This run uses the ASAP7 PDK with modified .lib files. The gates' delay, capacitance and power values were changed, so the results differ from those of the original ASAP7. The other PDK files (.lef, .gds, wire RC) are unchanged.

### config.mk
export PLATFORM = asap7
export DESIGN_NAME = adbg_core_halt_ctrl
export DESIGN_NICKNAME = d
export VERILOG_FILES = /design/src/rtl/adbg_halt_pkg.sv /design/src/rtl/adbg_core_halt_fsm.sv /design/src/rtl/adbg_core_halt_ctrl.sv
export SDC_FILE = /design/constraint.sdc
export NUM_CORES = 1
export LEC_CHECK = 0
export BUFFER_PORTS_ARGS = -buffer_cell BUFx3_ASAP7_75t_R
export CAP_MARGIN = 30
export CORE_ASPECT_RATIO = 1.1
export CORE_UTILIZATION = 40
export CORNER = TC
export DETAILED_ROUTE_END_ITERATION = 10
export GPL_ROUTABILITY_DRIVEN = 1
export PLACE_DENSITY = 0.65
export SKIP_CTS_REPAIR_TIMING = 1
export SLEW_MARGIN = 10
export SYNTH_ARGS = -nofsm -noshare
export SYNTH_HDL_FRONTEND = slang
export SYNTH_HIERARCHICAL = 1
export SYNTH_MINIMUM_KEEP_SIZE = 0
export SYNTH_SLANG_ARGS = --single-unit
export TC_NLDM_LIB_FILES = /design/modified/asap7sc7p5t_AO_RVT_TT_nldm_211120.lib /design/modified/asap7sc7p5t_INVBUF_RVT_TT_nldm_220122.lib /design/modified/asap7sc7p5t_OA_RVT_TT_nldm_211120.lib /design/modified/asap7sc7p5t_SIMPLE_RVT_TT_nldm_211120.lib /design/modified/asap7sc7p5t_SEQ_RVT_TT_nldm_220123.lib
### constraint.sdc
# times in ps, capacitances in fF
create_clock -name cpu_clk_i -period 1510 [get_ports cpu_clk_i]
set_input_delay 302 -clock cpu_clk_i [delete_from_list [all_inputs] [get_ports cpu_clk_i]]
set_output_delay 302 -clock cpu_clk_i [all_outputs]
set_load 0.5 [all_outputs]
### src/rtl/adbg_halt_pkg.sv
// Shared types and default constants for the CPU-side debug halt controller.
package adbg_halt_pkg;

    typedef enum logic [1:0] {
        RUN    = 2'd0,
        DRAIN  = 2'd1,
        HALTED = 2'd2,
        STEP   = 2'd3
    } halt_state_e;

    localparam int DEF_DRAIN_TIMEOUT = 255;
    localparam int DEF_CNT_W         = 8;

endpackage : adbg_halt_pkg

### src/rtl/adbg_core_halt_fsm.sv
// One core's halt FSM: orderly drain, confirmed halt, single step, forced halt on drain timeout.
module adbg_core_halt_fsm
    import adbg_halt_pkg::*;
#(
    parameter int DRAIN_TIMEOUT = DEF_DRAIN_TIMEOUT,
    parameter int CNT_W         = DEF_CNT_W
) (
    input  logic cpu_clk_i,
    input  logic cpu_rstn_i,
    input  logic stall,
    input  logic step,
    input  logic bp_hit,
    input  logic retire,
    input  logic idle,
    output logic core_halt,
    output logic bp,
    output logic halted,
    output logic timeout
);

    localparam logic [CNT_W-1:0] TIMEOUT_VAL = CNT_W'(DRAIN_TIMEOUT);

    halt_state_e      state, state_nxt;
    logic [CNT_W-1:0] cnt, cnt_nxt;
    logic             bp_nxt, timeout_nxt;

    always_comb begin
        // NOTE: every signal gets a default first so no path through the case infers a latch.
        state_nxt   = state;
        cnt_nxt     = '0;
        bp_nxt      = 1'b0;
        timeout_nxt = timeout;
        unique case (state)
            RUN: begin
                if (bp_hit || stall) begin
                    state_nxt = DRAIN;
                    bp_nxt    = bp_hit;
                end
            end
            DRAIN: begin
                // Idle wins over the timeout when both land on the same cycle.
                if (idle) begin
                    state_nxt = HALTED;
                end else if (cnt == TIMEOUT_VAL) begin
                    state_nxt   = HALTED;
                    timeout_nxt = 1'b1;
                end else begin
                    cnt_nxt = cnt + CNT_W'(1);
                end
            end
            HALTED: begin
                if (!stall) begin
                    state_nxt   = step ? STEP : RUN;
                    timeout_nxt = 1'b0;
                end
            end
            STEP: begin
                if (retire || bp_hit) begin
                    state_nxt = DRAIN;
                    bp_nxt    = 1'b1;
                end else if (stall) begin
                    state_nxt = DRAIN;
                end
            end
            default: state_nxt = RUN;
        endcase
    end

    always_ff @(posedge cpu_clk_i or negedge cpu_rstn_i) begin
        // NOTE: non-blocking assignments keep every register updating from pre-edge values.
        if (!cpu_rstn_i) begin
            state   <= RUN;
            cnt     <= '0;
            bp      <= 1'b0;
            timeout <= 1'b0;
        end else begin
            state   <= state_nxt;
            cnt     <= cnt_nxt;
            bp      <= bp_nxt;
            timeout <= timeout_nxt;
        end
    end

    // Decoded from the state register, so reset drops the halt request asynchronously.
    assign core_halt = (state == DRAIN) || (state == HALTED);
    assign halted    = (state == HALTED);

endmodule : adbg_core_halt_fsm

### src/rtl/adbg_core_halt_ctrl.sv
// CPU-side responder to the debug stall protocol: one independent halt FSM per core.
module adbg_core_halt_ctrl
    import adbg_halt_pkg::*;
#(
    parameter int NB_CORES      = 4,
    parameter int DRAIN_TIMEOUT = DEF_DRAIN_TIMEOUT,
    parameter int CNT_W         = DEF_CNT_W
) (
    input  logic                cpu_clk_i,
    input  logic                cpu_rstn_i,
    input  logic [NB_CORES-1:0] stall_i,
    input  logic [NB_CORES-1:0] step_i,
    input  logic [NB_CORES-1:0] core_bp_hit_i,
    input  logic [NB_CORES-1:0] core_retire_i,
    input  logic [NB_CORES-1:0] core_idle_i,
    output logic [NB_CORES-1:0] core_halt_o,
    output logic [NB_CORES-1:0] bp_o,
    output logic [NB_CORES-1:0] halted_o,
    output logic [NB_CORES-1:0] timeout_o
);

    for (genvar i = 0; i < NB_CORES; i++) begin : g_core
        adbg_core_halt_fsm #(
            .DRAIN_TIMEOUT (DRAIN_TIMEOUT),
            .CNT_W         (CNT_W)
        ) u_fsm (
            .cpu_clk_i  (cpu_clk_i),
            .cpu_rstn_i (cpu_rstn_i),
            .stall      (stall_i[i]),
            .step       (step_i[i]),
            .bp_hit     (core_bp_hit_i[i]),
            .retire     (core_retire_i[i]),
            .idle       (core_idle_i[i]),
            .core_halt  (core_halt_o[i]),
            .bp         (bp_o[i]),
            .halted     (halted_o[i]),
            .timeout    (timeout_o[i])
        );
    end

endmodule : adbg_core_halt_ctrl
### asap7_excerpts/config.mk
# Excerpt of asap7/config.mk
# A value set with ?= is a default, which the design's own settings replace.
export DONT_USE_CELLS          = *x1p*_ASAP7* *xp*_ASAP7*
export DONT_USE_CELLS          += SDF* ICG*
export IO_PLACER_H             ?= M4
export IO_PLACER_V             ?= M5
export MIN_ROUTING_LAYER       ?= M2
export MIN_CLK_ROUTING_LAYER   ?= M4
export MAX_ROUTING_LAYER       ?= M7
### asap7_excerpts/tech.lef
# Excerpt of asap7/lef/asap7_tech_1x_201209.lef
LAYER M1
  TYPE ROUTING ;
  DIRECTION VERTICAL ;
  PITCH 0.036 ;
  WIDTH 0.018 ;
END M1
LAYER M2
  TYPE ROUTING ;
  DIRECTION HORIZONTAL ;
  WIDTH 0.018 ;
  PITCH 0.045 0.036 ;
END M2
LAYER M3
  TYPE ROUTING ;
  DIRECTION VERTICAL ;
  PITCH 0.036 ;
  WIDTH 0.018 ;
END M3
LAYER M4
  TYPE ROUTING ;
  DIRECTION HORIZONTAL ;
  PITCH 0.048 ;
  WIDTH 0.024 ;
END M4
LAYER M5
  TYPE ROUTING ;
  DIRECTION VERTICAL ;
  PITCH 0.048 ;
  WIDTH 0.024 ;
END M5
LAYER M6
  TYPE ROUTING ;
  DIRECTION HORIZONTAL ;
  PITCH 0.064 ;
  WIDTH 0.032 ;
END M6
LAYER M7
  TYPE ROUTING ;
  DIRECTION VERTICAL ;
  PITCH 0.064 ;
  WIDTH 0.032 ;
  TYPE ROUTING ;
  DIRECTION VERTICAL ;
END M7
# Excerpt of asap7/lef/asap7sc7p5t_28_R_1x_220121a.lef
SITE asap7sc7p5t
  CLASS CORE ;
  SIZE 0.054 BY 0.270 ;
END asap7sc7p5t
### asap7_excerpts/setRC.tcl
# Excerpt of asap7/setRC.tcl
# kohm/um and fF/um, for estimates until the routed wires are extracted.
set_layer_rc -layer M2 -resistance 4.62311E-02 -capacitance 1.84542E-01
set_layer_rc -layer M3 -resistance 3.63251E-02 -capacitance 1.53955E-01
set_layer_rc -layer M4 -resistance 2.03083E-02 -capacitance 1.89434E-01
set_layer_rc -layer M5 -resistance 1.93005E-02 -capacitance 1.71593E-01
set_layer_rc -layer M6 -resistance 1.18619E-02 -capacitance 1.76146E-01
set_layer_rc -layer M7 -resistance 1.25311E-02 -capacitance 1.47030E-01
set_wire_rc -signal -resistance 3.23151E-02 -capacitance 1.73323E-01
set_wire_rc -clock -resistance 5.13971E-02 -capacitance 1.44549E-01
### asap7_excerpts/modified/cells.lib
/* Modified .lib (not the original ASAP7 values) */
/* An excerpt, not the whole library; the values are the modified ones that the flow read. Cells:
   for some kinds of gate, the type with the most total area after synthesis of run 1. Some cells of
   the worst setup path after synthesis of run 1 are included. Some of that path's arcs have their
   delay table, with only the index points near the path's slews and loads. Of an arc's conditions,
   only those that set its delay on the path are kept. Further tables are examples, with their first
   few index points only. Units and nominal conditions, the same in each file, are given once. Other
   cells, attributes and tables are omitted. */
/* /design/modified/asap7sc7p5t_AO_RVT_TT_nldm_211120.lib (modified) */
library (asap7sc7p5t_AO_RVT_TT_nldm_211120) {
  delay_model : table_lookup;
  capacitive_load_unit (1,ff);
  leakage_power_unit : "1pW";
  time_unit : "1ps";
  voltage_unit : "1V";
  input_threshold_pct_fall : 50;
  input_threshold_pct_rise : 50;
  nom_voltage : 0.7;
  output_threshold_pct_fall : 50;
  output_threshold_pct_rise : 50;
  slew_lower_threshold_pct_fall : 10;
  slew_lower_threshold_pct_rise : 10;
  slew_upper_threshold_pct_fall : 90;
  slew_upper_threshold_pct_rise : 90;
  lu_table_template (delay_template_7x7_x1) {
    variable_1 : input_net_transition;
    variable_2 : total_output_net_capacitance;
  }
  cell (AO21x1_ASAP7_75t_R) {
    area : 0.08748;
    leakage_power () {
      value : 185.639;
    }
    pin (Y) {
      direction : output;
      function : "(A1 * A2) + (B)";
    }
    pin (A1) {
      direction : input;
      capacitance : 0.594947;
    }
    pin (A2) {
      direction : input;
      capacitance : 0.609921;
    }
    pin (B) {
      direction : input;
      capacitance : 0.610689;
    }
  }
  cell (AOI211x1_ASAP7_75t_R) {
    area : 0.17496;
    pin (Y) {
      direction : output;
      function : "(!A1 * !B * !C) + (!A2 * !B * !C)";
      timing () {
        related_pin : "C";
        timing_sense : negative_unate;
        timing_type : combinational;
        when : "(!A1 * A2 * !B)";
        cell_fall (delay_template_7x7_x1) {
          index_1 ("20, 40, 80");
          index_2 ("0.72, 1.44");
          values ( \
            "19.3544, 24.2499", \
            "25.5566, 32.2368", \
            "33.7446, 42.8661" \
          );
        }
      }
    }
    pin (A1) {
      direction : input;
      capacitance : 0.878847;
    }
    pin (A2) {
      direction : input;
      capacitance : 0.968412;
    }
    pin (B) {
      direction : input;
      capacitance : 0.942319;
    }
    pin (C) {
      direction : input;
      capacitance : 1.03168;
    }
  }
  cell (AOI21x1_ASAP7_75t_R) {
    area : 0.11664;
    pin (Y) {
      direction : output;
      function : "(!A1 * !B) + (!A2 * !B)";
      timing () {
        related_pin : "B";
        timing_sense : negative_unate;
        timing_type : combinational;
        when : "(A1 * !A2)";
        cell_rise (delay_template_7x7_x1) {
          index_1 ("10, 20, 40");
          index_2 ("0.36, 0.72, 1.44");
          values ( \
            "16.4875, 18.8066, 23.5203", \
            "20.9234, 23.809, 28.677", \
            "26.9402, 30.672, 37.2677" \
          );
        }
      }
    }
    pin (A1) {
      direction : input;
      capacitance : 1.1904;
    }
    pin (A2) {
      direction : input;
      capacitance : 1.03072;
    }
    pin (B) {
      direction : input;
      capacitance : 1.21378;
    }
  }
}
/* /design/modified/asap7sc7p5t_INVBUF_RVT_TT_nldm_220122.lib (modified) */
library (asap7sc7p5t_INVBUF_RVT_TT_nldm_211120) {
  lu_table_template (delay_template_7x7_x1) {
    variable_1 : input_net_transition;
    variable_2 : total_output_net_capacitance;
  }
  cell (BUFx3_ASAP7_75t_R) {
    area : 0.08748;
    leakage_power () {
      value : 204.636;
    }
    pin (Y) {
      direction : output;
      function : "A";
      timing () {
        related_pin : "A";
        timing_sense : positive_unate;
        timing_type : combinational;
        cell_rise (delay_template_7x7_x1) {
          index_1 ("5, 10, 20");
          index_2 ("1.44, 2.88, 5.76");
          values ( \
            "28.6781, 33.1794, 41.0732", \
            "31.992, 36.4708, 44.3598", \
            "38.1467, 42.581, 50.4171" \
          );
        }
      }
    }
    pin (A) {
      direction : input;
      capacitance : 0.742916;
    }
  }
  cell (INVx1_ASAP7_75t_R) {
    area : 0.04374;
    leakage_power () {
      value : 72.6455;
    }
    pin (Y) {
      direction : output;
      function : "!A";
      timing () {
        related_pin : "A";
        timing_sense : negative_unate;
        timing_type : combinational;
        cell_rise (delay_template_7x7_x1) {
          index_1 ("5, 10");
          index_2 ("1.44, 2.88");
          values ( \
            "13.6793, 21.6499", \
            "16.1461, 24.0649" \
          );
        }
      }
    }
    pin (A) {
      direction : input;
      capacitance : 0.564134;
    }
  }
}
/* /design/modified/asap7sc7p5t_OA_RVT_TT_nldm_211120.lib (modified) */
library (asap7sc7p5t_OA_RVT_TT_nldm_211120) {
  lu_table_template (delay_template_7x7_x1) {
    variable_1 : input_net_transition;
    variable_2 : total_output_net_capacitance;
  }
  cell (OA211x2_ASAP7_75t_R) {
    area : 0.11664;
    pin (Y) {
      direction : output;
      function : "(A1 * B * C) + (A2 * B * C)";
      timing () {
        related_pin : "C";
        timing_sense : positive_unate;
        timing_type : combinational;
        when : "(A1 * A2 * B)";
        cell_fall (delay_template_7x7_x1) {
          index_1 ("20, 40");
          index_2 ("1.44, 2.88");
          values ( \
            "55.9983, 61.4169", \
            "66.1994, 71.61" \
          );
        }
      }
    }
    pin (A1) {
      direction : input;
      capacitance : 0.444164;
    }
    pin (A2) {
      direction : input;
      capacitance : 0.470386;
    }
    pin (B) {
      direction : input;
      capacitance : 0.358369;
    }
    pin (C) {
      direction : input;
      capacitance : 0.368053;
    }
  }
  cell (OA21x2_ASAP7_75t_R) {
    area : 0.10206;
    leakage_power () {
      value : 266.733;
    }
    pin (Y) {
      direction : output;
      function : "(A1 * B) + (A2 * B)";
    }
    pin (A1) {
      direction : input;
      capacitance : 0.504762;
    }
    pin (A2) {
      direction : input;
      capacitance : 0.532251;
    }
    pin (B) {
      direction : input;
      capacitance : 0.521115;
    }
  }
}
/* /design/modified/asap7sc7p5t_SIMPLE_RVT_TT_nldm_211120.lib (modified) */
library (asap7sc7p5t_SIMPLE_RVT_TT_nldm_211120) {
  lu_table_template (delay_template_7x7_x1) {
    variable_1 : input_net_transition;
    variable_2 : total_output_net_capacitance;
  }
  power_lut_template (power_template_7x7_x1) {
    variable_1 : input_transition_time;
    variable_2 : total_output_net_capacitance;
  }
  cell (AND3x1_ASAP7_75t_R) {
    area : 0.08748;
    leakage_power () {
      value : 108.821;
    }
    pin (Y) {
      direction : output;
      function : "(A * B * C)";
      internal_power () {
        related_pin : "C";
        rise_power (power_template_7x7_x1) {
          index_1 ("5, 10");
          index_2 ("0.72, 1.44, 2.88");
          values ( \
            "0.0567284, 0.059203, 0.0618627", \
            "0.0548629, 0.0572241, 0.0598998" \
          );
        }
      }
    }
    pin (A) {
      direction : input;
      capacitance : 0.55437;
    }
    pin (B) {
      direction : input;
      capacitance : 0.519834;
    }
    pin (C) {
      direction : input;
      capacitance : 0.519153;
    }
  }
  cell (AND5x1_ASAP7_75t_R) {
    area : 0.11664;
    pin (Y) {
      direction : output;
      function : "(A * B * C * D * E)";
      timing () {
        related_pin : "C";
        timing_sense : positive_unate;
        timing_type : combinational;
        cell_rise (delay_template_7x7_x1) {
          index_1 ("10, 20, 40");
          index_2 ("5.76, 11.52");
          values ( \
            "75.1875, 104.612", \
            "77.614, 107.034", \
            "82.1209, 111.568" \
          );
        }
      }
    }
    pin (A) {
      direction : input;
      capacitance : 0.484527;
    }
    pin (B) {
      direction : input;
      capacitance : 0.439602;
    }
    pin (C) {
      direction : input;
      capacitance : 0.43873;
    }
    pin (D) {
      direction : input;
      capacitance : 0.440083;
    }
    pin (E) {
      direction : input;
      capacitance : 0.474723;
    }
  }
  cell (NAND2x1_ASAP7_75t_R) {
    area : 0.08748;
    leakage_power () {
      value : 140.503;
    }
    pin (Y) {
      direction : output;
      function : "(!A) + (!B)";
      timing () {
        related_pin : "A";
        timing_sense : negative_unate;
        timing_type : combinational;
        cell_rise (delay_template_7x7_x1) {
          index_1 ("5, 10");
          index_2 ("0.72, 1.44, 2.88");
          values ( \
            "13.0751, 16.81, 24.0947", \
            "15.2365, 19.094, 26.3544" \
          );
        }
      }
      internal_power () {
        related_pin : "B";
        rise_power (power_template_7x7_x1) {
          index_1 ("5, 10, 20");
          index_2 ("0.72, 1.44, 2.88");
          values ( \
            "0.151238, 0.157254, 0.162127", \
            "0.145288, 0.150002, 0.155454", \
            "0.139402, 0.142989, 0.148422" \
          );
        }
      }
    }
    pin (A) {
      direction : input;
      capacitance : 0.910968;
    }
    pin (B) {
      direction : input;
      capacitance : 0.911105;
    }
  }
  cell (NOR2x1_ASAP7_75t_R) {
    area : 0.08748;
    leakage_power () {
      value : 80.4215;
    }
    pin (Y) {
      direction : output;
      function : "(!A * !B)";
      timing () {
        related_pin : "A";
        timing_sense : negative_unate;
        timing_type : combinational;
        cell_rise (delay_template_7x7_x1) {
          index_1 ("5, 10, 20");
          index_2 ("0.72, 1.44");
          values ( \
            "11.4902, 14.9637", \
            "13.3517, 16.8526", \
            "16.3073, 20.2029" \
          );
        }
      }
    }
    pin (A) {
      direction : input;
      capacitance : 1.2517;
    }
    pin (B) {
      direction : input;
      capacitance : 1.27147;
    }
  }
  cell (OR3x1_ASAP7_75t_R) {
    area : 0.08748;
    leakage_power () {
      value : 161.022;
    }
    pin (Y) {
      direction : output;
      function : "(A) + (B) + (C)";
      timing () {
        related_pin : "A";
        timing_sense : positive_unate;
        timing_type : combinational;
        cell_rise (delay_template_7x7_x1) {
          index_1 ("5, 10, 20");
          index_2 ("0.72, 1.44");
          values ( \
            "25.9442, 31.9117", \
            "29.2118, 35.1681", \
            "34.818, 40.7887" \
          );
        }
      }
    }
    pin (A) {
      direction : input;
      capacitance : 0.668405;
    }
    pin (B) {
      direction : input;
      capacitance : 0.62496;
    }
    pin (C) {
      direction : input;
      capacitance : 0.625283;
    }
  }
  cell (TIEHIx1_ASAP7_75t_R) {
    area : 0.04374;
    leakage_power () {
      value : 1.22757;
    }
    pin (H) {
      direction : output;
      function : "1";
    }
  }
  cell (XOR2x2_ASAP7_75t_R) {
    area : 0.16038;
    leakage_power () {
      value : 256.046;
    }
    pin (Y) {
      direction : output;
      function : "(A * !B) + (!A * B)";
      timing () {
        related_pin : "A";
        timing_sense : positive_unate;
        timing_type : combinational;
        when : "!B";
        cell_rise (delay_template_7x7_x1) {
          index_1 ("5, 10");
          index_2 ("1.44, 2.88, 5.76");
          values ( \
            "25.0851, 29.3394, 36.6306", \
            "26.3987, 30.6501, 37.9412" \
          );
        }
      }
    }
    pin (A) {
      direction : input;
      capacitance : 0.985296;
    }
    pin (B) {
      direction : input;
      capacitance : 1.04007;
    }
  }
}
/* /design/modified/asap7sc7p5t_SEQ_RVT_TT_nldm_220123.lib (modified) */
library (asap7sc7p5t_SEQ_RVT_TT_nldm_220123) {
  lu_table_template (delay_template_7x7) {
    variable_1 : input_net_transition;
    variable_2 : total_output_net_capacitance;
  }
  power_lut_template (passive_power_template_7x1) {
    variable_1 : input_transition_time;
  }
  cell (DFFASRHQNx1_ASAP7_75t_R) {
    area : 0.37908;
    leakage_power () {
      value : 291.441;
    }
    pin (QN) {
      direction : output;
      function : "IQN";
      timing () {
        related_pin : "CLK";
        timing_sense : non_unate;
        timing_type : rising_edge;
        cell_rise (delay_template_7x7) {
          index_1 ("5, 10");
          index_2 ("0.72, 1.44");
          values ( \
            "68.7232, 75.6733", \
            "71.0343, 77.9821" \
          );
        }
      }
    }
    pin (CLK) {
      direction : input;
      capacitance : 0.379577;
      internal_power () {
        when : "(!D * !RESETN * !SETN * !QN)";
        rise_power (passive_power_template_7x1) {
          index_1 ("5, 10");
          values ( \
            "0.213611, 0.211286" \
          );
        }
      }
    }
    pin (D) {
      direction : input;
      capacitance : 0.460577;
    }
    pin (RESETN) {
      direction : input;
      capacitance : 0.606628;
    }
    pin (SETN) {
      direction : input;
      capacitance : 0.885149;
    }
    ff (IQN,IQNN) {
      clear : "!SETN";
      clocked_on : "CLK";
      next_state : "!D";
      preset : "!RESETN";
    }
  }
}
The following results are with the modified .lib, not the original.
Word level (Yosys, flattened, before mapping)
Cells that the tools add are included.
{ "word_totals": {"reg_bits": 48, "out_inout_bits": 16, "input_bits": 22} }
{ "classes": {"mux": 72, "reduce_logical": 28, "n_eq_ne": 40, "add_sub_neg": 4} }
{ "op_table": {"columns": ["cell", "count"], "rows": [
  ["2-to-1 mux 8 bit", 12],
  ["2-to-1 mux 2 bit", 28],
  ["adder 8 x 1 -> 8 bit (second input constant)", 4],
  ["equality test 8 bit (second input constant)", 4],
  ["one-hot mux 2 bit (4 select lines)", 4],
  ["AND reduction 4 bit", 8],
  ["inequality test 3 x 2 -> 1 bit (second input constant)", 8],
  ["2-to-1 mux 1 bit", 20],
  ["equality test 2 bit (second input constant)", 8],
  ["inequality test 2 x 1 -> 1 bit (second input constant)", 8],
  ["inequality test 2 bit (second input constant)", 8],
  ["one-hot mux 1 bit (2 select lines)", 8],
  ["logical OR 1 bit", 12],
  ["equality test 2 x 1 -> 1 bit (second input constant)", 4],
  ["logical NOT 2 bit", 4],
  ["nonzero test 2 bit", 4]
]} }

Longest topological paths before layout
Gate-level depths: netlist of run 1.
{ "logic_depth": {"word_depth": 4, "depth_mapped": 6, "ltp_nobuf": 6} }

Cells and area by module
Netlist of run 1, hierarchy kept.
{ "modules_own_cells": {"columns": ["module", "instances", "area_each_um2", "cells_each"], "rows": [
  ["adbg_core_halt_fsm (g_core[1].u_fsm ...)", 3, 9.010, 64],
  ["adbg_core_halt_fsm (g_core[0].u_fsm)", 1, 9.215, 60]
]} }

Worst setup path before layout of run 1
OpenSTA, ideal clock, no wires.
{ "synth_path": {"path_type": "in2reg", "startpoint": "in stall_i[1]", "endpoint": "reg g_core[1].u_fsm.state[1]", "setup_ps": 34.4, "path_buffers": 0, "setup_slack_ps": 993.3, "cell_stages": 5, "required_time_ps": 1475.6, "arrival_ps": 482.4, "cell_sequence": "INVx1 AND5x1 AOI211x1 OA211x2 AOI21x1"} }
{ "synth_via": {"elab_chain_len": 3} }
{ "synth_rtl": {"columns": ["element", "line", "text"], "rows": [
  ["start: declaration", "adbg_core_halt_ctrl.sv:11", "input logic [NB_CORES-1:0] stall_i,"],
  ["logical OR 1 bit", "adbg_core_halt_fsm.sv:35", "if (bp_hit || stall) begin"],
  ["inequality test 2 x 1 -> 1 bit (no source line)", null, null],
  ["AND reduction 4 bit (no source line) (*)", null, null],
  ["end signal: assignment", "adbg_core_halt_fsm.sv:77", "state <= state_nxt;"],
  ["end: declaration", "adbg_core_halt_fsm.sv:23", "halt_state_e state, state_nxt;"]
]} }
Mark *: on every way between the ends. The rest lies on a longest branch, timed or not.
A chain may end at the register's enable or synchronous reset.

Final worst setup path of run 1
{ "layout_path": {"startpoint": "reg g_core[2].u_fsm.state[1]", "endpoint": "out halted_o[2]"} }
{ "layout_via": {"elab_chain_len": 1} }
{ "layout_rtl": {"columns": ["element", "line", "text"], "rows": [
  ["start: declaration", "adbg_core_halt_fsm.sv:23", null],
  ["start signal: assignment", "adbg_core_halt_fsm.sv:77", null],
  ["equality test 2 bit", "adbg_core_halt_fsm.sv:86", "assign halted = (state == HALTED);"],
  ["end: declaration", "adbg_core_halt_ctrl.sv:18", "output logic [NB_CORES-1:0] halted_o,"]
]} }
No other way between the ends.

The excerpt's cells in the synthesized netlist of run 1
{ "synth_cell_usage": {"columns": ["lib_cell", "count", "total_area_um2"], "rows": [
  ["DFFASRHQNx1", 48, 18.196],
  ["AND3x1", 32, 2.799],
  ["NAND2x1", 31, 2.712],
  ["INVx1", 40, 1.750],
  ["OA21x2", 12, 1.225],
  ["OR3x1", 14, 1.225],
  ["OA211x2", 7, 0.816],
  ["XOR2x2", 5, 0.802],
  ["AO21x1", 7, 0.612],
  ["AOI211x1", 3, 0.525],
  ["AOI21x1", 4, 0.467],
  ["AND5x1", 3, 0.350],
  ["TIEHIx1", 4, 0.175],
  ["BUFx3", 1, 0.087],
  ["NOR2x1", 1, 0.087],
  ["other types (9)", 40, 4.418],
  ["all cells", 252, 36.246]
]} }

Worst setup path after synthesis of run 1, arc by arc
OpenSTA, ideal clock, no wires.
{ "synth_launch": {"path_type": "in2reg", "port_arrival_ps": 302.0} }
{ "synth_path_arcs": {"columns": ["lib_cell", "pins", "edges", "input_slew_ps", "load_cap_fF", "cell_delay_ps", "out_arrival_ps"], "rows": [
  ["INVx1", "A -> Y", "fall -> rise", 0.0, 2.14, 15.1, 317.1],
  ["AND5x1", "C -> Y", "rise -> rise", 28.6, 1.64, 58.5, 375.6],
  ["AOI211x1", "C -> Y", "rise -> fall", 31.0, 0.36, 19.8, 395.5],
  ["OA211x2", "C -> Y", "fall -> fall", 39.9, 1.21, 65.3, 460.8],
  ["AOI21x1", "B -> Y", "fall -> rise", 19.7, 0.46, 21.6, 482.4]
]} }
{ "synth_capture": {"arrival_ps": 482.4, "required_time_ps": 1475.6, "setup_slack_ps": 993.3} }

The following results are with the modified .lib, not the original.
==> results of run 1 <==
-- per-layer routing --
metal  track usage, %  up-vias  part of all wire (%)
M7                  0        -                     0
M3              9.810       80                    47
M1                  -      969                     -
M4              1.571       28                   5.7
M2              12.65     1378                    42
M6                  0        0                     0
M5              2.451        0                   4.6
-- placed cells by master, fill, tap and decap left out, types with 2 or more instances in the layout --
| master | count |
|---|---|
| AND2x2 | 11 |
| AND3x1 | 32 |
| AND5x1 | 3 |
| AO21x1 | 7 |
| AOI211x1 | 3 |
| AOI21x1 | 4 |
| AOI22x1 | 4 |
| BUFx2 | 5 |
| BUFx3 | 37 |
| BUFx5 | 2 |
| DFFASRHQNx1 | 48 |
| INVx1 | 40 |
| NAND2x1 | 31 |
| OA211x2 | 7 |
| OA21x2 | 12 |
| OAI21x1 | 6 |
| OR2x2 | 10 |
| OR3x1 | 14 |
| OR5x1 | 5 |
| TIEHIx1 | 48 |
| XOR2x2 | 5 |
-- cells by family after synthesis --
family          after synthesis
compound gates               43
flops                        48
buf+inv                      41
simple gates                111
other cells                   4
xor+xnor                      5
-- power groups by stage --
stage                     logic (mW)  registers, mW  clock network (mW)
after floorplan               0.0340         0.0353                   0
final                         0.0439         0.0353              0.0139
after detailed placement      0.0442         0.0361                   0
after global placement        0.0439         0.0361                   0
after global routing          0.0471         0.0359              0.0154
after CTS                     0.0444         0.0353              0.0144
-- final timing paths --
| check | slack [ps] | cells after the start | from | end |
|---|---|---|---|---|
| min in group asynchronous | 216 | 1 | cpu_rstn_i | g_core[1].u_fsm/bp |
| max | 809 | 4 | g_core[2].u_fsm/state[1] | halted_o[2] |
| min reg2reg | 86 | 1 | g_core[3].u_fsm/timeout | g_core[3].u_fsm/timeout |
| max reg2reg | 982 | 5 | g_core[1].u_fsm/cnt[1] | g_core[1].u_fsm/timeout |
| max in group asynchronous | 1237 | 1 | cpu_rstn_i | g_core[2].u_fsm/state[0] |
| min | 86 | 1 | g_core[3].u_fsm/timeout | g_core[3].u_fsm/timeout |
-- layout make-up --
type | instances | area [sq um] | share of cell area [%]
clock buffers | 7 | 0.5978 | 1.356
clock inverters | 1 | 0.07290 | 0.1653
inverters | 40 | 1.750 | 3.968
multi-input cells | 159 | 16.04 | 36.38
flip-flops and latches | 48 | 18.20 | 41.27
well taps | 72 | 2.100 | 4.762
tie cells | 48 | 2.100 | 4.762
repair buffers | 37 | 3.237 | 7.341
-- metrics by stage --
step	area [sq um]	util, %	cells	power, mW	hold WS [ps]
6_report	44.09	50.30	412	0.09306	85.56
5_1_grt	44.09	50.30	412	0.09835	91.53
4_1_cts	44.09	50.30	412	0.09405	86.55
3_5_place_dp	43.42	49.53	404	0.08025	88.03
3_3_place_gp	43.42	49.53	404	0.07999	87.35
2_1_floorplan	38.17	-	296	0.06924	84.00
-- state kept, by name, indices dropped and copies added (netlist names) --
| register | count |
|---|---|
| g_core.u_fsm/state | 8 |
| g_core.u_fsm/bp | 4 |
| g_core.u_fsm/timeout | 4 |
| g_core.u_fsm/cnt | 32 |
==> out/qor.csv, run 1 <==
stage,metric,value,unit
synth,dominant cell type by area after synthesis,DFFASRHQNx1,
global_routing,Tot GR Track Use,5.356,%
global_routing,first-pass GRT wire length,968,um
synth,xor and xnor area share after synthesis,2.212,%
clocking,clk root buf,BUFx2,
synth,asr flop ratio synth,100.0,%
clocking,total CTS buffers,5,
pwr,Peak VDD IR,651.0,uV
clocking,worst skew pair latency,112,ps
setup_path,CP cell instances,INVx1 > NAND2x1 > INVx1 > BUFx3,
place,Setup WS pre-CTS,942.4,ps
sta,worst-margin pin slew,234.8,ps
finish,ant diodes,0,
place,GP Congestion,0.5465,
finish,# nets final,361,
sta,Tmin final,700.9,ps
synth,Compound-Gate Fraction of Synth Area,13.60,%
clocking,CTS tree,done,
sta,slew margin rel.,26.62,%
floorplanning,initial core utilization,41.35,%
floorplanning,Rows,36,
setup_path,startpoint type of the worst setup path,register,
setup_path,CP max stage cell,DFFASRHQNx1,
global_routing,vias in the first global route,2210,
floorplanning,die area,132.7,sq um
clocking,H-tree depth,2,
sta,Pins Over Slew Limit,0,
setup_path,most numerous cell on the critical path,INVx1,
route,Initial DRC Count,41,
synth,Synth top area share,50.20,%
route,Post-route DRC,0,
synth,Synth area leaders,"DFFASRHQNx1 (50%), AND3x1 (7.7%), NAND2x1 (7.5%)",
route,M2 wire length,236,um
pwr,Pleak,35.35,nW
clocking,Worst-path clk slew,69,ps
floorplanning,core box area,87.66,sq um
sta,Setup Skew,9.290,ps
synth,"count leader, synth",DFFASRHQNx1,
setup_path,CP Capture Type,output port,
synth,share of the yosys chip area belonging to registers,50.20,%
setup_path,"slowest stage delay, CP",116,ps
route,ANT nets after route,0,
clocking,CTS Buffer Depth,2,
sta,Final period util,46.42,%
sta,final setup vio count,0,
pwr,Pint,50.67,uW
sta,RSZ-0062 raised after global routing,false,
run,max-cap viol count,0,
synth,Synth Cell Area,36.25,sq um
place,Port Buffers,37,
synth,post-synthesis cell count,252,
place,hpwl dp,419.6,um
hold_path,Worst Hold Class,reg -> reg,
synth,synth cell count leaders,"DFFASRHQNx1 (48), INVx1 (40), AND3x1 (32)",
route,via count,2455,
synth,adder-cell area share of the yosys netlist,0,%
setup_path,Crit Path Max Fanout,5,
synth,Post-Syn Area per Cell,0.1438,sq um
setup_path,"Largest delay share family, worst path",buffers and inverters,
global_routing,GRT overflow,0,
route,vias per std cell,5.959,
route,routed wl M4,32,um
pwr,Sequential Power Share,37.9,%
sta,Sum Neg Setup Slack,0,ps
floorplanning,Horiz. Die Dim,11.08,um
synth,Ys Warns,36,
synth,post-synth cell types,24,
pwr,Switch Pwr,42.35,uW
sta,Peak Freq,1427,MHz
route,TritonRoute pass-1 iters,3,
finish,FILL cells,461,
floorplanning,die height,11.98,um
route,average routed wire per standard cell,1.364,um
synth,simple-gate share of the synthesized area,28.44,%
sta,final setup margin,809.1,ps
finish,Layout area overhead,21.64,%
setup_path,Critical Path RT,1208,ps
synth,Synth Flop Type,DFFASRHQNx1,
synth,synthesized flop and latch total,48,
setup_path,Worst Path Buf+Inv,3,
route,WL M3,266,um
pwr,PwrDens,2111,nW/um^2
sta,Hold Fails Final Rpt,0,
global_routing,largest net degree at the start of global routing,49,
route,WL final,562,um
pwr,Sw Share,45.51,%
outcome,outcome,completed,
pwr,Comb pwr share,47.1,%
setup_path,crit path kind,reg -> out,
floorplanning,I/O pins,38,
clocking,CTS Sinks,48,
finish,share of layout cells above drive strength 1,27.35,%
setup_path,arrival time worst endpoint,399,ps
pwr,clock share of power,15.0,%
synth,main combinational cell family by area after synthesis,simple AND/OR/NAND/NOR gates,
No activity file was read; power rests on OpenSTA's default activity.
==> run 2: changes to the inputs <==
==> constraint.sdc (replaced) <==
# times in ps, capacitances in fF
create_clock -name cpu_clk_i -period 690 [get_ports cpu_clk_i]
set_input_delay 138 -clock cpu_clk_i [delete_from_list [all_inputs] [get_ports cpu_clk_i]]
set_output_delay 138 -clock cpu_clk_i [all_outputs]
set_load 0.5 [all_outputs]
The following results are with the modified .lib, not the original.
==> run 2 against run 1 <==
  * First-iteration DRC count increased by 32%
  * Critical path depth unchanged
  * Hold slack got worse by 34 ps
  * Non-clock buffer count unchanged
  * Combinational power increased by 120%
  * Critical endpoint unchanged
==> out/qor.csv, run 2 (synthesis results as in run 1) <==
stage,metric,value,unit
place,Setup WS pre-CTS,182.3,ps
setup_path,reg2reg start,g_core[2].u_fsm/cnt[1],
sta,final setup margin,141.3,ps
setup_path,R2R cell count,5,
place,dpl cell area,43.42,sq um
floorplanning,Rows,36,
finish,Final Cell Area,44.08,sq um
finish,ant diodes,0,
finish,FILL cells,494,
setup_path,"slowest stage delay, CP",120,ps
sta,Hold Fails Final Rpt,0,
finish,largest registers,"g_core.u_fsm/cnt: 32 flops, g_core.u_fsm/state: 8 flops",
sta,Final period util,79.52,%
finish,# nets final,361,
pwr,Peak VDD IR,981.1,uV
clocking,total CTS buffers,5,
setup_path,"Largest delay share family, worst path",buffers and inverters,
sta,Tmin final,548.7,ps
route,vias per std cell,5.823,
clocking,H-tree depth,2,
global_routing,first-pass GRT wire length,982,um
setup_path,CP Capture Type,output port,
sta,Setup Skew,10.80,ps
finish,Reg area,18.20,sq um
clocking,Worst-path clk slew,75,ps
run,max-cap viol count,0,
sta,final setup vio count,0,
hold_path,Worst Hold Class,in -> async,
global_routing,largest net degree at the start of global routing,49,
place,placed cell count,404,
setup_path,arrival time worst endpoint,411,ps
global_routing,GRT overflow,0,
global_routing,vias in the first global route,2305,
route,Initial DRC Count,54,
setup_path,reg-to-reg endpoint,g_core[2].u_fsm/timeout,
floorplanning,initial core utilization,41.35,%
global_routing,M2 usage,13.14,%
route,WL final,574,um
sta,slew margin rel.,29.73,%
route,average routed wire per standard cell,1.393,um
clocking,worst skew pair latency,113,ps
global_routing,Tot GR Track Use,5.502,%
global_routing,GR Util M3,10.01,%
sta,Pins Over Slew Limit,0,
route,TritonRoute pass-1 iters,2,
setup_path,CP cell instances,INVx1 > NAND2x1 > INVx1 > BUFx3,
route,WL M3,271,um
clocking,CTS Buffer Depth,2,
floorplanning,I/O pins,38,
setup_path,most numerous cell on the critical path,INVx1,
setup_path,reg2reg setup slack,167,ps
floorplanning,core box area,87.66,sq um
place,GP Congestion,0.5491,
finish,share of layout cells above drive strength 1,27.35,%
finish,Layout area overhead,21.60,%
sta,Sum Neg Setup Slack,0,ps
finish,Largest Register,g_core.u_fsm/cnt,
sta,RSZ-0062 raised after global routing,false,
clocking,CTS Sinks,48,
sta,Peak Freq,1823,MHz
setup_path,Worst Path Buf+Inv,3,
pwr,PwrDens,4628,nW/um^2
place,Port Buffers,37,
setup_path,crit path kind,reg -> out,
outcome,outcome,completed,
finish,fin cells,412,
sta,worst-margin pin slew,224.9,ps
global_routing,busiest grt layer,M2,
global_routing,GR Util M4,1.511,%
route,M2 wire length,242,um
setup_path,startpoint type of the worst setup path,register,
route,routed wl M4,31,um
setup_path,Crit Path Max Fanout,5,
finish,max reg flops,32,
route,via count,2399,
floorplanning,die height,11.98,um
route,ANT nets after route,0,
setup_path,CP max stage cell,DFFASRHQNx1,
clocking,clk root buf,BUFx2,
place,hpwl dp,436.9,um
finish,footprint of the multi-input gates,16.04,sq um
clocking,CTS tree,done,
floorplanning,die area,132.7,sq um
pwr,Pleak,35.38,nW
finish,"commonest cells after routing, fill and taps aside","DFFASRHQNx1 (48), TIEHIx1 (48), INVx1 (40)",
setup_path,Critical Path RT,552,ps
floorplanning,Horiz. Die Dim,11.08,um
route,Post-route DRC,0,
[run 2: cell types whose count changed in the layout (fill, tap and decap cells not counted)]
cell	delta
BUFx5	-1
INVx4	+2
INVx3	-1
[run 2: cell type report]
type / count / share of cell area, %
clock buffers: 6 / 1.092
flip-flops and latches: 48 / 41.28
inverters: 40 / 3.970
multi-input cells: 159 / 36.39
clock inverters: 2 / 0.3970
tie cells: 48 / 4.763
well taps: 72 / 4.763
repair buffers: 37 / 7.344
[run 2: power by group]
part | internal (mW) | switching [mW]
registers | 0.0616 | 0.0154
clock network | 0.00637 | 0.0244
logic | 0.0418 | 0.0544
total | 0.110 | 0.0942
[run 2: per-stage QoR]
stage / utilization (%) / power, mW / hold slack, ps
2_1_floorplan: - / 0.1515 / 84.00
3_3_place_gp: 49.53 / 0.1748 / 87.88
3_5_place_dp: 49.53 / 0.1759 / 87.29
4_1_cts: 50.28 / 0.2063 / 47.11
5_1_grt: 50.28 / 0.2163 / 39.73
6_report: 50.28 / 0.2040 / 51.66
[run 2: worst max path at each step]
stage                                        start                      end  slack (ps)  cells past startpoint
after floorplan             g_core[1].u_fsm/cnt[1]  g_core[1].u_fsm/timeout         197                      5
final                     g_core[2].u_fsm/state[1]              halted_o[2]         141                      4
after global placement      g_core[2].u_fsm/cnt[1]  g_core[2].u_fsm/timeout         188                      5
after detailed placement    g_core[3].u_fsm/cnt[1]  g_core[3].u_fsm/timeout         182                      5
after global routing      g_core[1].u_fsm/state[1]              halted_o[1]         120                      4
after CTS                 g_core[2].u_fsm/state[1]              halted_o[2]         139                      4
[run 2: metal layers]
metal	up-vias	share of wire, %
M3	86	47
M5	0	5.1
M7	-	0
M4	25	5.4
M2	1319	42
M6	0	0
M1	969	-
==> run 3: changes to the inputs <==
--- a/config.mk
+++ b/config.mk
@@ -12,7 +12,7 @@
 export CORNER = TC
 export DETAILED_ROUTE_END_ITERATION = 10
 export GPL_ROUTABILITY_DRIVEN = 1
-export PLACE_DENSITY = 0.65
+export PLACE_DENSITY = 0.67
 export SKIP_CTS_REPAIR_TIMING = 1
 export SLEW_MARGIN = 10
 export SYNTH_ARGS = -nofsm -noshare
==> constraint.sdc (replaced) <==
# times in ps, capacitances in fF
create_clock -name cpu_clk_i -period 460 [get_ports cpu_clk_i]
set_input_delay 92 -clock cpu_clk_i [delete_from_list [all_inputs] [get_ports cpu_clk_i]]
set_output_delay 92 -clock cpu_clk_i [all_outputs]
set_load 0.5 [all_outputs]
The following results are with the modified .lib, not the original.
==> run 3 against run 2 <==
  * The run now ends with setup timing unresolved
  * Global-route usage is 0.36 points higher
  * Clock power is 43% higher
  * Core utilization is 4.4 points higher
  * Combinational power is 87% higher
  * Setup slack worse by 160 ps
  * Via count is 8.5% higher
  * Routed wire length is 7.7% higher
  * Sequential share of layout area is 3.3 points lower
  * Clock-buffer cell count stayed put
  * Critical path type is now reg -> reg
==> out/qor.csv, run 3 (synthesis results as in run 1) <==
stage,metric,value,unit
route,TritonRoute pass-1 iters,3,
global_routing,vias in the first global route,2598,
sta,slew margin rel.,28.31,%
floorplanning,Rows,36,
sta,Tmin final,482.9,ps
finish,share of layout cells above drive strength 1,38.36,%
finish,Layout area overhead,32.26,%
run,max-cap viol count,0,
global_routing,first-pass GRT wire length,1.057,mm
outcome,failing checks,setup timing,
floorplanning,I/O pins,38,
global_routing,GRT overflow,0,
finish,FILL cells,485,
hold_path,Worst Hold Class,in -> async,
route,Initial DRC Count,51,
place,Setup WS pre-CTS,-7.153,ps
finish,"commonest cells after routing, fill and taps aside","BUFx3 (71), DFFASRHQNx1 (48), TIEHIx1 (48)",
floorplanning,initial core utilization,41.35,%
clocking,CTS Buffer Depth,2,
setup_path,Critical Path RT,546,ps
route,via count,2604,
sta,RSZ-0062 raised after global routing,true,
setup_path,arrival time worst endpoint,569,ps
outcome,outcome,finished with violations,
place,Port Buffers,37,
route,average routed wire per standard cell,1.373,um
floorplanning,Horiz. Die Dim,11.08,um
clocking,Worst-path clk slew,71,ps
clocking,total CTS buffers,5,
pwr,Pleak,42.91,nW
sta,Peak Freq,2071,MHz
finish,# nets final,399,
clocking,clk root buf,BUFx2,
route,ANT nets after route,0,
sta,final setup vio count,4,
setup_path,startpoint type of the worst setup path,register,
setup_path,crit path kind,reg -> reg,
clocking,CTS tree,done,
place,GP Congestion,0.5543,
route,vias per std cell,5.787,
route,Post-route DRC,0,
finish,Final Util,54.69,%
global_routing,largest net degree at the start of global routing,49,
floorplanning,die area,132.7,sq um
setup_path,CP Capture Type,register,
pwr,Power Total,334.0,uW
route,M2 wire length,232,um
sta,Pins Over Slew Limit,0,
finish,"most common cell after layout, fill and taps aside",BUFx3,
finish,max reg flops,32,
setup_path,Crit Path Max Fanout,4,
finish,ant diodes,0,
finish,Largest Register,g_core.u_fsm/cnt,
sta,Hold Fails Final Rpt,0,
route,routed wl M4,37,um
finish,largest registers,"g_core.u_fsm/cnt: 32 flops, g_core.u_fsm/state: 8 flops",
clocking,worst skew pair latency,112,ps
floorplanning,core box area,87.66,sq um
place,hpwl dp,458.7,um
floorplanning,die height,11.98,um
sta,Setup Skew,10.74,ps
place,dpl cell area,45.34,sq um
finish,Final Cell Area,47.94,sq um
global_routing,Tot GR Track Use,5.861,%
clocking,CTS Sinks,48,
route,WL M3,320,um
pwr,Peak VDD IR,1971,uV
clocking,H-tree depth,2,
sta,worst-margin pin slew,229.4,ps
sta,final setup margin,-22.95,ps
sta,Final period util,105.0,%
route,WL final,618,um
pwr,PwrDens,6967,nW/um^2
## run 3: layout make-up
class                           count  area, sq um  share of cell area (%)
Sequential cell                    48        18.20                   37.96
Multi-Input combinational cell    159        16.45                   34.31
Timing Repair Buffer               75        6.576                   13.72
Tap cell                           72        2.100                   4.380
Tie cell                           48        2.100                   4.380
Inverter                           40        1.910                   3.984
Clock buffer                        6       0.4811                   1.004
Clock inverter                      2       0.1312                  0.2737
## run 3: critical path, stage by stage (launching register included)
cell,delay [ps]
DFFASRHQNx1,100
OR5x1,111
OR3x1,87
OR2x2,66
OR3x1,65
AOI22x1,30
## run 3: layer usage
layer	track usage (%)	share of wire, %
M6	0	0
M4	1.692	6.0
M7	0	0
M3	12.21	52
M5	2.512	4.5
M2	12.19	38
## run 3: worst paths after layout
check,end,slack [ps],start,depth (start not counted)
max,g_core[3].u_fsm/timeout,-23,g_core[3].u_fsm/cnt[4],5
min,g_core[0].u_fsm/cnt[6],3,cpu_rstn_i,1
max in group asynchronous,g_core[2].u_fsm/cnt[4],396,cpu_rstn_i,1
min reg2reg,g_core[1].u_fsm/timeout,87,g_core[1].u_fsm/timeout,1
min in group cpu_clk_i,g_core[1].u_fsm/bp,12,core_bp_hit_i[1],2
max reg2reg,g_core[3].u_fsm/timeout,-23,g_core[3].u_fsm/cnt[4],5
## run 3: metrics by stage
| step | TNS (ps) | hold slack, ps | std cells |
|---|---|---|---|
| final | -54.41 | 2.742 | 450 |
| after global routing | -151.8 | 2.881 | 450 |
| after CTS | -230.6 | 1.778 | 434 |
| after detailed placement | -13.24 | 88.13 | 426 |
| after global placement | 0 | 87.42 | 426 |
| after floorplan | -102.0 | 63.64 | 296 |
## run 3: report_power, final
| part | switching (mW) | leakage, nW | internal, mW |
|---|---|---|---|
| Clock | 0.0348 | 0.676 | 0.00910 |
| Combinational | 0.104 | 34.9 | 0.0762 |
| Sequential | 0.0177 | 7.30 | 0.0923 |
| Total | 0.156 | 42.9 | 0.178 |
